File: src/rtl/demux1x4_4b_reg.sv
// Registered 1-to-4 demultiplexer that steers one WIDTH-bit word per write into four holding registers.
// Optional macro DEMUX_OVF_EN builds the sticky per-channel overwrite flags; otherwise OVF_o is tied low.
module demux1x4_4b_reg #(
    parameter int WIDTH = 4
) (
    input  logic             CLK_i,
    input  logic             RST_N_i,
    input  logic [WIDTH-1:0] ENT_i,
    input  logic [1:0]       SEL_i,
    input  logic             AUTO_i,
    input  logic             WR_i,
    input  logic [3:0]       ACK_i,
    output logic [WIDTH-1:0] OUT0_o,
    output logic [WIDTH-1:0] OUT1_o,
    output logic [WIDTH-1:0] OUT2_o,
    output logic [WIDTH-1:0] OUT3_o,
    output logic [3:0]       VALID_o,
    output logic [3:0]       OVF_o,
    output logic [1:0]       PTR_o
);

    logic [WIDTH-1:0] r_data [4];
    logic [3:0]       r_valid;
    logic [1:0]       r_ptr;
    logic [1:0]       w_dest;
    logic [3:0]       w_wr;

    assign w_dest = AUTO_i ? r_ptr : SEL_i;
    assign w_wr   = WR_i ? (4'(1) << w_dest) : 4'b0000;

    // A write always wins over an acknowledge to the same channel; acks never touch data.
    always_ff @(posedge CLK_i or negedge RST_N_i) begin
        if (!RST_N_i) begin
            for (int k = 0; k < 4; k++) begin
                r_data[k] <= '0;
            end
            r_valid <= 4'b0000;
        end else begin
            for (int k = 0; k < 4; k++) begin
                if (w_wr[k]) begin
                    r_data[k]  <= ENT_i;
                    r_valid[k] <= 1'b1;
                end else if (ACK_i[k]) begin
                    r_valid[k] <= 1'b0;
                end
            end
        end
    end

    always_ff @(posedge CLK_i or negedge RST_N_i) begin
        if (!RST_N_i) begin
            r_ptr <= 2'd0;
        end else if (WR_i && AUTO_i) begin
            r_ptr <= r_ptr + 2'd1;
        end
    end

`ifdef DEMUX_OVF_EN
    logic [3:0] r_ovf;

    // Overwriting unconsumed data sets the flag; a same-cycle ack means the old word was consumed.
    always_ff @(posedge CLK_i or negedge RST_N_i) begin
        if (!RST_N_i) begin
            r_ovf <= 4'b0000;
        end else begin
            for (int k = 0; k < 4; k++) begin
                if (w_wr[k]) begin
                    r_ovf[k] <= r_valid[k] & ~ACK_i[k];
                end else if (ACK_i[k]) begin
                    r_ovf[k] <= 1'b0;
                end
            end
        end
    end

    assign OVF_o = r_ovf;
`else
    assign OVF_o = 4'b0000;
`endif

    assign OUT0_o  = r_data[0];
    assign OUT1_o  = r_data[1];
    assign OUT2_o  = r_data[2];
    assign OUT3_o  = r_data[3];
    assign VALID_o = r_valid;
    assign PTR_o   = r_ptr;

endmodule

File: config.mk
export PLATFORM = ihp-sg13g2
export DESIGN_NAME = demux1x4_4b_reg
export DESIGN_NICKNAME = d
export VERILOG_FILES = /design/src/rtl/demux1x4_4b_reg.sv
export SDC_FILE = /design/constraint.sdc
export NUM_CORES = 1
export LEC_CHECK = 0
export ABC_AREA = 1
export BUFFER_PORTS_ARGS = -buffer_cell sg13g2_buf_4
export CAP_MARGIN = 20
export CORE_AREA = 20 20 83 86
export DETAILED_ROUTE_END_ITERATION = 6
export DIE_AREA = 0 0 103 106
export PLACE_DENSITY = 0.78
export SETUP_SLACK_MARGIN = 0.2
export SLEW_MARGIN = 10
export SYNTH_ARGS = -nofsm -noshare
export SYNTH_HDL_FRONTEND = slang
export SYNTH_SLANG_ARGS = --single-unit
File: constraint.sdc
create_clock -name CLK_i -period 0.8 [get_ports CLK_i]
set_input_delay 0.08 -clock CLK_i [delete_from_list [all_inputs] [get_ports CLK_i]]
set_output_delay 0.08 -clock CLK_i [all_outputs]
set_load 0.02 [all_outputs]
; After elaboration in Yosys (flattened, before gate mapping)
; Index checks and enable logic that the tools add are counted.
[classes]
add_sub_neg = 1
n_shift = 1
n_mux = 10
reduce_logical = 5
[ops]
columns = operator, count
row1 = $mux W1, 8
row2 = $reduce_bool A2 Y1, 4
row3 = $mux W4, 1
row4 = $shl A1 B2 Y4 const A, 1
row5 = $add A2 B1 Y2 const B, 1
row6 = $mux W2, 1
row7 = $logic_and A1 B1 Y1, 1
[totals]
reg_bits = 22
inputBits = 14
output_inout_bits = 26
elab_cells = 26

; Logic depth before layout (Yosys ltp)
; Gate-level depths: netlist (run 1).
[depth]
word_depth = 4
depth_mapped = 7

; Least setup slack after synthesis (run 1)
; No wires, ideal clock.
[synth_path]
path_type = reg2reg
from = reg r_ptr[0], in the netlist PTR_o[0]
to = reg r_data (netlist bit OUT0_o[0])
t_arrival_ps = 691
t_required_ps = 681
slack_ps = -11
stages_incl_launch_ff = 6
synth_period_minus_slack_ps = 811
cell_sequence = dfrbpq_1 nand2_2 nand3_1 buf_4 nor3_2 nor2_1
[synth_via]
elab_chain_cells = 3
[synth_rtl]
columns = element, line_no
row1 = start: declaration, 24  ; logic [1:0] r_ptr;
row2 = start signal: assignment, 54  ; r_ptr <= r_ptr + 2'd1;
row3 = $mux W2, 28  ; assign w_dest = AUTO_i ? r_ptr : SEL_i;
row4 = $shl A1 B2 Y4, 29  ; assign w_wr = WR_i ? (4'(1) << w_dest) : 4'b0000;
row5 = $mux W4, 29
row6 = end signal: indexed assignment, 41  ; r_data[k] <= ENT_i;
row7 = end: declaration, 22  ; logic [WIDTH-1:0] r_data [4];
; Every way passes these cells.
; A chain may end at the register's enable or synchronous reset.

; Worst setup path after layout (run 1)
[layout_path]
from = reg r_ptr[0], in the netlist PTR_o[0]
to = reg r_data (netlist bit OUT1_o[0])
; Same word-level chain as after synthesis.

==> results of run 1 <==
## layout make-up
| type | instances | area, um2 | area share |
|---|---|---|---|
| sequential | 22 | 1110 | 0.373 |
| timing repair buffer | 76 | 1020 | 0.343 |
| multi-input combinational | 73 | 709 | 0.238 |
| clock buffer | 6 | 52.6 | 0.0177 |
| inverter | 6 | 43.5 | 0.0146 |
| tie | 4 | 29.0 | 0.00976 |
| clock inverter | 2 | 10.9 | 0.00366 |
## cells by family after synthesis
logic type	Yosys count	share of synthesized area
compound gates	5	0.0272
xor+xnor	2	0.0156
buf+inv	13	0.0593
flops	22	0.578
other cells	1	0.00389
simple gates	66	0.316
## worst register-to-register path: cells and delay by family (launching register included)
kind	cells	stage delay (ns)
buffers and inverters	1	0.09
DFF	1	0.21
AOI/OAI and AO/OA	1	0.15
and+or+nand+nor	3	0.28
## what timing repair did
item / in CTS / in global routing
setup endpoints to repair: 34 / 43
hold buffers: 0 / 0
resized for setup: 12 / 37
setup buffers: 19 / 14
pin swaps: 19 / 9
gates cloned: 0 / 0
## flip-flops by register name, indices dropped and copies added, names as in the netlist
| name | cells |
|---|---|
| OUT0_o | 4 |
| OUT1_o | 4 |
| OUT2_o | 4 |
| OUT3_o | 4 |
| PTR_o | 2 |
| VALID_o | 4 |
## power by group
| group | internal [mW] | switching [mW] |
|---|---|---|
| sequential | 2.18 | 0.236 |
| clock | 0.146 | 0.244 |
| combinational | 1.24 | 0.880 |
## path summary, 6_finish.rpt
kind                            cells past startpoint    endpoint        from  slack [ns]
worst min-delay path                                2  VALID_o[1]    ACK_i[1]        0.02
worst min register to register                      2  VALID_o[0]  VALID_o[0]        0.31
worst max-delay path                                5   OUT1_o[0]    PTR_o[0]       -0.03
min in group asynchronous                           1   OUT1_o[0]     RST_N_i        0.09
max in group asynchronous                           2   OUT2_o[2]     RST_N_i        0.50
worst max register to register                      5   OUT1_o[0]    PTR_o[0]       -0.03
## stage by stage
stage	util	total power [mW]
floorplan	-	2.97
global placement	0.638	3.68
detailed placement	0.638	3.71
CTS	0.710	4.34
global route	0.788	5.17
finish	0.788	4.93
## per-layer routing
metal   routed length (um)  part of all wire
Metal2                2860              0.61
Metal3                1650              0.35
Metal4                 154             0.033
Metal5                   0                 0
## cells in the mapped netlist
master	number
nor2_1	17
buf_1	4
buf_4	3
nand2_1	24
tielo	1
inv_4	1
o21ai_1	4
nand2b_1	2
nand3_1	11
dfrbpq_1	22
xnor2_1	2
a21oi_2	1
nor3_2	8
nor2_2	2
inv_1	5
nand2_2	2
==> qor.yml, run 1 <==
clock-root-buffer: "buf_2"
yosysSeqAreaShare: 0.578
status: "complete, but fails checks"
grt_max_degree: 9
clk_pin_slew_ns: 0.07
worst_pin_slew_ns: 0.169
grt_pass1_vias: 956
io_buffers: 35
worstPathRequired_ns: 0.89
grt_overflow: 0
dp_hpwl_um: 3110
critPathBufInv: 1
yosysUniqueCellTypes: 16
yosys_warnings: 1
syn_avg_cell_area_um2: 17.1
cts_tree: "built"
cp_top_family: "simple AND/OR/NAND/NOR gates"
grt-busiest-layer: "Metal2"
drt_pre_antenna_iters: 4
holdWs_ns: 0.0211
drive_gt1_frac: 0.503
synth_top_area_share: 0.578
ir_drop_mv: 14.6
hp-class: "input pin to flip-flop"
gp_congestion: 0.510
ios: 40
slew-limit-headroom: 0.933
critPathMaxStageDelay_ns: 0.21
routed_wirelength_um: 4660
rows: 16
period_minus_slack_ns: 0.828
dpl_worst_slack_ns: -0.00341
cts_buffer_depth: 2
worstSetupStartpointType: "flip-flop"
fin_ws_ns: -0.0278
routedWlPerCell_um: 24.7
fanout_violations: 0
grt.metal3_usage: 0.0770
initial_core_util: 0.494
drtAntennaViolNets: 0
via_per_inst: 5.25
min_period_over_period: 1.03
dp.cells: 148
metal2_usage: 0.165
instances_no_fill: 189
placed_area_mm2: 0.00241
netlist_top_cells_area: "dfrbpq_1 (58%), nand2_1 (9.3%), nor3_2 (7.0%)"
fill_cells: 160
cts_sinks: 22
violations: "negative setup slack"
area_growth_pct: 59.5
use_metal4: 0
rsz0062_at_grt: "yes"
die_x_um: 103
power_density_mw_per_mm2: 1660
critical-path-slowest-cell: "dfrbpq_2"
vias: 993
postLayoutCellArea_mm2: 0.00298
route.detailed.drc: 0
synth_area_mm2: 0.00187
final_common_cell: "buf_1"
yosysTopAreaCell: "dfrbpq_1"
worstSetupEndpointType: "flip-flop"
die_y_um: 106
finalHoldViolCount: 0
finClkSkew_ns: 0.00817
maxCapViolCount: 0
worstPathMaxFanout: 8
numCtsBuffers: 5
leakagePower_nw: 78.7
crit_chain: "nand2_2 > buf_2 > a21oi_2 > nand3_1 > nand2_1"
n_tap_cell: 0
clk_latency_ns: 0.21
fin_tns_setup_ns: -0.0381
slew_viol_final: 0
layout_common_cells: "buf_1 (31), buf_4 (20), buf_8 (19)"
setup_viol_count_final: 3
antenna_cells: 0
htreeDepth: 2
ys_ff_latch: 22
drt_iter0_drc: 112
die_area_mm2: 0.0109
nets: 202
path_class: "flip-flop to flip-flop"
antenna_found_initial: 0
grt_util_all_layers: 0.0571
fp.coreArea_mm2: 0.00377
crit_arrival_ns: 0.92
grt_pass1_wl_um: 6500
max_freq_mhz: 1210
synthCells: 109
Note: power is estimated with default switching activity, not from simulation.
==> inputs of run 2 (changes only) <==
==> constraint.sdc (replaced) <==
create_clock -name CLK_i -period 1 [get_ports CLK_i]
set_input_delay 0.1 -clock CLK_i [delete_from_list [all_inputs] [get_ports CLK_i]]
set_output_delay 0.1 -clock CLK_i [all_outputs]
set_load 0.01 [all_outputs]
==> run 2 against run 1 <==
  * The run now ends clean
  * Register-to-register slack better by 0.18 ns
  * Via count down 4.6%
  * Non-clock buffer count fell by 20
  * Critical path type unchanged
  * Largest cell class unchanged
  * Highest routed layer unchanged
==> qor.yml, run 2 (synthesis results as in run 1) <==
drt_pre_antenna_iters: 4
p_clk_frac: 0.090
reg2reg_slack_ns: 0.15
internal_power_mw: 2.45
fanout_violations: 0
crit_arrival_ns: 0.93
p_sw_mw: 0.849
routedWlPerCell_um: 26.6
rows: 16
cts_hold_buffers: 0
maxCapViolCount: 0
vias: 947
placed_area_mm2: 0.00238
status: "finished, final reports clean"
routed_wirelength_um: 4470
fin_tns_setup_ns: 0
clk_pin_slew_ns: 0.07
slew_viol_final: 0
worst_pin_slew_ns: 0.223
period_minus_slack_ns: 0.850
htreeDepth: 2
power_density_mw_per_mm2: 1230
instances_no_fill: 168
initial_core_util: 0.494
gp_congestion: 0.524
io_buffers: 35
worstSetupStartpointType: "flip-flop"
layout_common_cells: "buf_4 (39), dfrbpq_1 (20), nand2_1 (19)"
rsz0062_at_grt: "yes"
clk_latency_ns: 0.20
path_class: "flip-flop to flip-flop"
r2r-start: "PTR_o[1]"
leakagePower_nw: 92.4
critPathCapture: "OUT2_o[0]"
wl_metal3_um: 1950
finalPower_mw: 3.30
route.detailed.drc: 0
die_area_mm2: 0.0109
drt_iter0_drc: 57
holdWs_ns: 0.0480
top_layer: "Metal4"
slew-limit-headroom: 0.911
swShare: 0.258
ios: 40
antenna_found_initial: 0
max_freq_mhz: 1180
grt_max_degree: 9
rr_endpoint: "OUT2_o[0]"
setup_viol_count_final: 0
hold_depth: 2
drive_gt1_frac: 0.470
worstPathMaxFanout: 4
min_period_over_period: 0.850
routed-wl-metal4_um: 225
numCtsBuffers: 5
cts_buffer_depth: 2
combPwrFrac: 0.347
grt_util_all_layers: 0.0594
grt_overflow: 0
finClkSkew_ns: 0.00644
nets: 182
hp-class: "input pin to flip-flop"
cts_tree: "built"
n_tap_cell: 0
die_x_um: 103
clock-root-buffer: "buf_2"
final_util: 0.710
area_growth_pct: 43.7
postLayoutCellArea_mm2: 0.00268
dpl_worst_slack_ns: 0.116
cp-startpoint: "PTR_o[1]"
final_common_cell: "buf_4"
worstPathRequired_ns: 1.08
cts_sinks: 22
metal2_length_um: 2300
ir_drop_mv: 13.0
fin_ws_ns: 0.150
dp_hpwl_um: 3120
power_frac_seq: 0.563
finalHoldViolCount: 0
grt_pass1_vias: 973
fp.coreArea_mm2: 0.00377
via_per_inst: 5.64
antenna_cells: 0
die_y_um: 106
ff2ff_path_depth: 7
grt_pass1_wl_um: 6840
drtAntennaViolNets: 0
dp.cells: 148
worstSetupEndpointType: "flip-flop"
## run 2: cell types whose count changed in the layout (fill, tap and decap cells not counted), sizes merged
cell | previous run | this run
buf | 82 | 61
## run 2: how the worst min path moves through the flow
stage              from          to  slack [ns]
3_5_place_dp   ACK_i[1]  VALID_o[1]        0.26
4_1_cts        ACK_i[3]  VALID_o[3]        0.04
3_3_place_gp   ACK_i[1]  VALID_o[1]        0.26
2_1_floorplan  ACK_i[1]  VALID_o[1]        0.18
6_report       ACK_i[3]  VALID_o[3]        0.05
5_1_grt        ACK_i[1]  VALID_o[1]        0.03
## run 2: power by group through the flow
| stage | Combinational, mW | Clock [mW] | Sequential, mW |
|---|---|---|---|
| CTS | 1.01 | 0.299 | 1.84 |
| global route | 1.25 | 0.334 | 1.88 |
| finish | 1.14 | 0.295 | 1.86 |
| detailed placement | 0.954 | 0 | 1.85 |
| floorplan | 0.307 | 0 | 1.90 |
| global placement | 0.933 | 0 | 1.84 |
## run 2: critical path, cell delays in order, from the launching register on
cell and delay [ns]:
dfrbpq_2 0.22, inv_4 0.03, nand2_1 0.05, nand2_2 0.08, buf_8 0.09, nor2_2 0.11, nor2_1 0.07, nor2_1 0.07
## run 2: final cells by class
cell class,instances,area (um2)
inverters,6,43.5
clock inverters,2,10.9
clock buffers,5,45.4
fillers,171,1090
repair buffers,56,760
flip-flops and latches,22,1080
tie cells,4,29.0
multi-input cells,73,709
## run 2: what timing repair did
item	CTS	global route
pin swaps	5	14
gates resized for setup	8	19
setup buffers	6	7
setup endpoints to repair	17	20
## run 2: routing by layer
layer | global-route usage | up-vias
Metal1 | - | 474
Metal5 | 0 | -
Metal3 | 0.0892 | 24
Metal2 | 0.156 | 449
Metal4 | 0.00322 | 0
==> inputs of run 3 (changes only) <==
==> constraint.sdc (replaced) <==
create_clock -name CLK_i -period 0.8 [get_ports CLK_i]
set_input_delay 0.08 -clock CLK_i [delete_from_list [all_inputs] [get_ports CLK_i]]
set_output_delay 0.08 -clock CLK_i [all_outputs]
set_load 0.01 [all_outputs]
==> run 3 against run 2 <==
  * The flow now finishes with violations (negative setup slack)
  * Final area grew 9.3%
  * Clock power grew 28%
  * Largest cell class unchanged
  * Maximum frequency grew 1.9%
  * Sequential cell count is the same
  * Worst setup slack lost 0.18 ns
  * Sequential share of layout area shrank 2.6 points
  * Clock skew shrank 0.0019 ns
  * Clock-buffer cell count grew 1
  * Critical path depth shrank 1
  * Critical endpoint is now OUT0_o[3]
  * Combinational power grew 62%
  * Cell count grew 10%
==> qor.yml, run 3 (synthesis results as in run 1) <==
dp_hpwl_um: 3250
path_class: "flip-flop to flip-flop"
cp_top_family: "simple AND/OR/NAND/NOR gates"
die_x_um: 103
via_per_inst: 5.14
critical-path-slowest-cell: "dfrbpq_2"
slew_viol_final: 0
critPathBufInv: 1
dp.cells: 149
ir_drop_mv: 48.6
clk_pin_slew_ns: 0.07
maxCapViolCount: 0
worstSetupEndpointType: "flip-flop"
finClkSkew_ns: 0.00459
max_freq_mhz: 1200
hp-class: "input pin to flip-flop"
grt_pass1_vias: 993
regArea_mm2: 0.00111
die_area_mm2: 0.0109
gp_congestion: 0.513
crit_arrival_ns: 0.92
final_util: 0.776
ios: 40
worst_pin_slew_ns: 0.155
leakagePower_nw: 81.2
n_tap_cell: 0
drtAntennaViolNets: 0
drt_iter0_drc: 80
vias: 951
fill_cells: 162
cts_tree: "built"
area_growth_pct: 57.1
nets: 198
fin_ws_ns: -0.0340
antenna_cells: 0
worstPathMaxFanout: 5
numCtsBuffers: 5
grt_overflow: 0
layout_common_cells: "buf_1 (26), nand2_1 (21), buf_4 (20), buf_8 (20)"
grt_pass1_wl_um: 6690
initial_core_util: 0.494
routedWlPerCell_um: 24.3
finalHoldViolCount: 0
io_buffers: 35
cts_sinks: 22
route.detailed.drc: 0
fanout_violations: 0
instances_no_fill: 185
placed_area_mm2: 0.00242
violations: "negative setup slack"
drt_pre_antenna_iters: 4
grt_max_degree: 9
multi_input_area_um2: 684
fp.coreArea_mm2: 0.00377
fin_tns_setup_ns: -0.144
status: "complete, but fails checks"
drive_gt1_frac: 0.470
min_period_over_period: 1.04
cts_buffer_depth: 2
antenna_found_initial: 0
crit_top_cell: "nor2_1"
power_density_mw_per_mm2: 1580
final_common_cell: "buf_1"
finalPower_mw: 4.63
clk_latency_ns: 0.20
die_y_um: 106
slew-limit-headroom: 0.938
worstPathRequired_ns: 0.88
rows: 16
postLayoutCellArea_mm2: 0.00293
period_minus_slack_ns: 0.834
setup_viol_count_final: 8
crit_chain: "nand2_2 > nand3_1 > buf_4 > nor2_2 > nor2_1 > nor2_1"
rsz0062_at_grt: "yes"
grt_util_all_layers: 0.0591
worstSetupStartpointType: "flip-flop"
routed_wirelength_um: 4500
htreeDepth: 2
clock-root-buffer: "buf_2"
critPathMaxStageDelay_ns: 0.20
==> run 3: changes by cell type in the layout (fill, tap and decap cells not counted), sizes merged <==
cell	previous run	this run
buf	61	78
==> run 3: report_power, final <==
part           internal [mW]  total (mW)  switching [mW]
combinational           1.19        1.85           0.667
clock                  0.146       0.377           0.231
sequential              2.18        2.40           0.222
total                   3.51        4.63            1.12
==> run 3: timing repair <==
| item | 4_1_cts | 5_1_grt |
|---|---|---|
| resized for setup | 10 | 30 |
| endpoints found under the setup margin | 30 | 43 |
| hold buffers | 0 | 0 |
| pin swaps | 9 | 6 |
| setup buffers | 13 | 15 |
| hold endpoints to repair | 0 | 0 |
==> run 3: layout make-up <==
type / instances / area share
sequential: 22 / 0.378
timing repair buffer: 72 / 0.344
multi-input combinational: 73 / 0.233
clock inverter: 2 / 0.00372
inverter: 6 / 0.0136
clock buffer: 6 / 0.0180
tie: 4 / 0.00991
==> run 3: metrics by stage <==
stage,setup WS [ns],hold WS [ns]
2_1_floorplan,0.0239,0.161
3_3_place_gp,0.0278,0.237
3_5_place_dp,-0.0121,0.239
4_1_cts,0.000748,0.0103
5_1_grt,-0.0868,0.0107
6_report,-0.0340,0.0272
==> run 3: path summary, 6_finish.rpt <==
path / from / end / slack, ns / depth (start not counted)
min in group asynchronous: RST_N_i / OUT0_o[1] / 0.09 / 1
worst min-delay path: ACK_i[3] / VALID_o[3] / 0.03 / 2
worst max-delay path: PTR_o[0] / OUT0_o[3] / -0.03 / 6
worst min register to register: OUT3_o[3] / OUT3_o[3] / 0.31 / 2
worst max register to register: PTR_o[0] / OUT0_o[3] / -0.03 / 6
max in group asynchronous: RST_N_i / OUT3_o[2] / 0.51 / 2
==> run 3: worst register-to-register path: cells and delay by family, from the launching register on <==
family	cells	stage delay, ns
AND/OR/NAND/NOR	5	0.40
buffers and inverters	1	0.12
flip-flops	1	0.20
==> run 3: routing by layer <==
metal   vias up  wire, um  track usage
Metal2      420      2600        0.171
Metal3       22      1740       0.0783
Metal5        -         0            0
Metal1      509         -            -
Metal4        0       159      0.00184
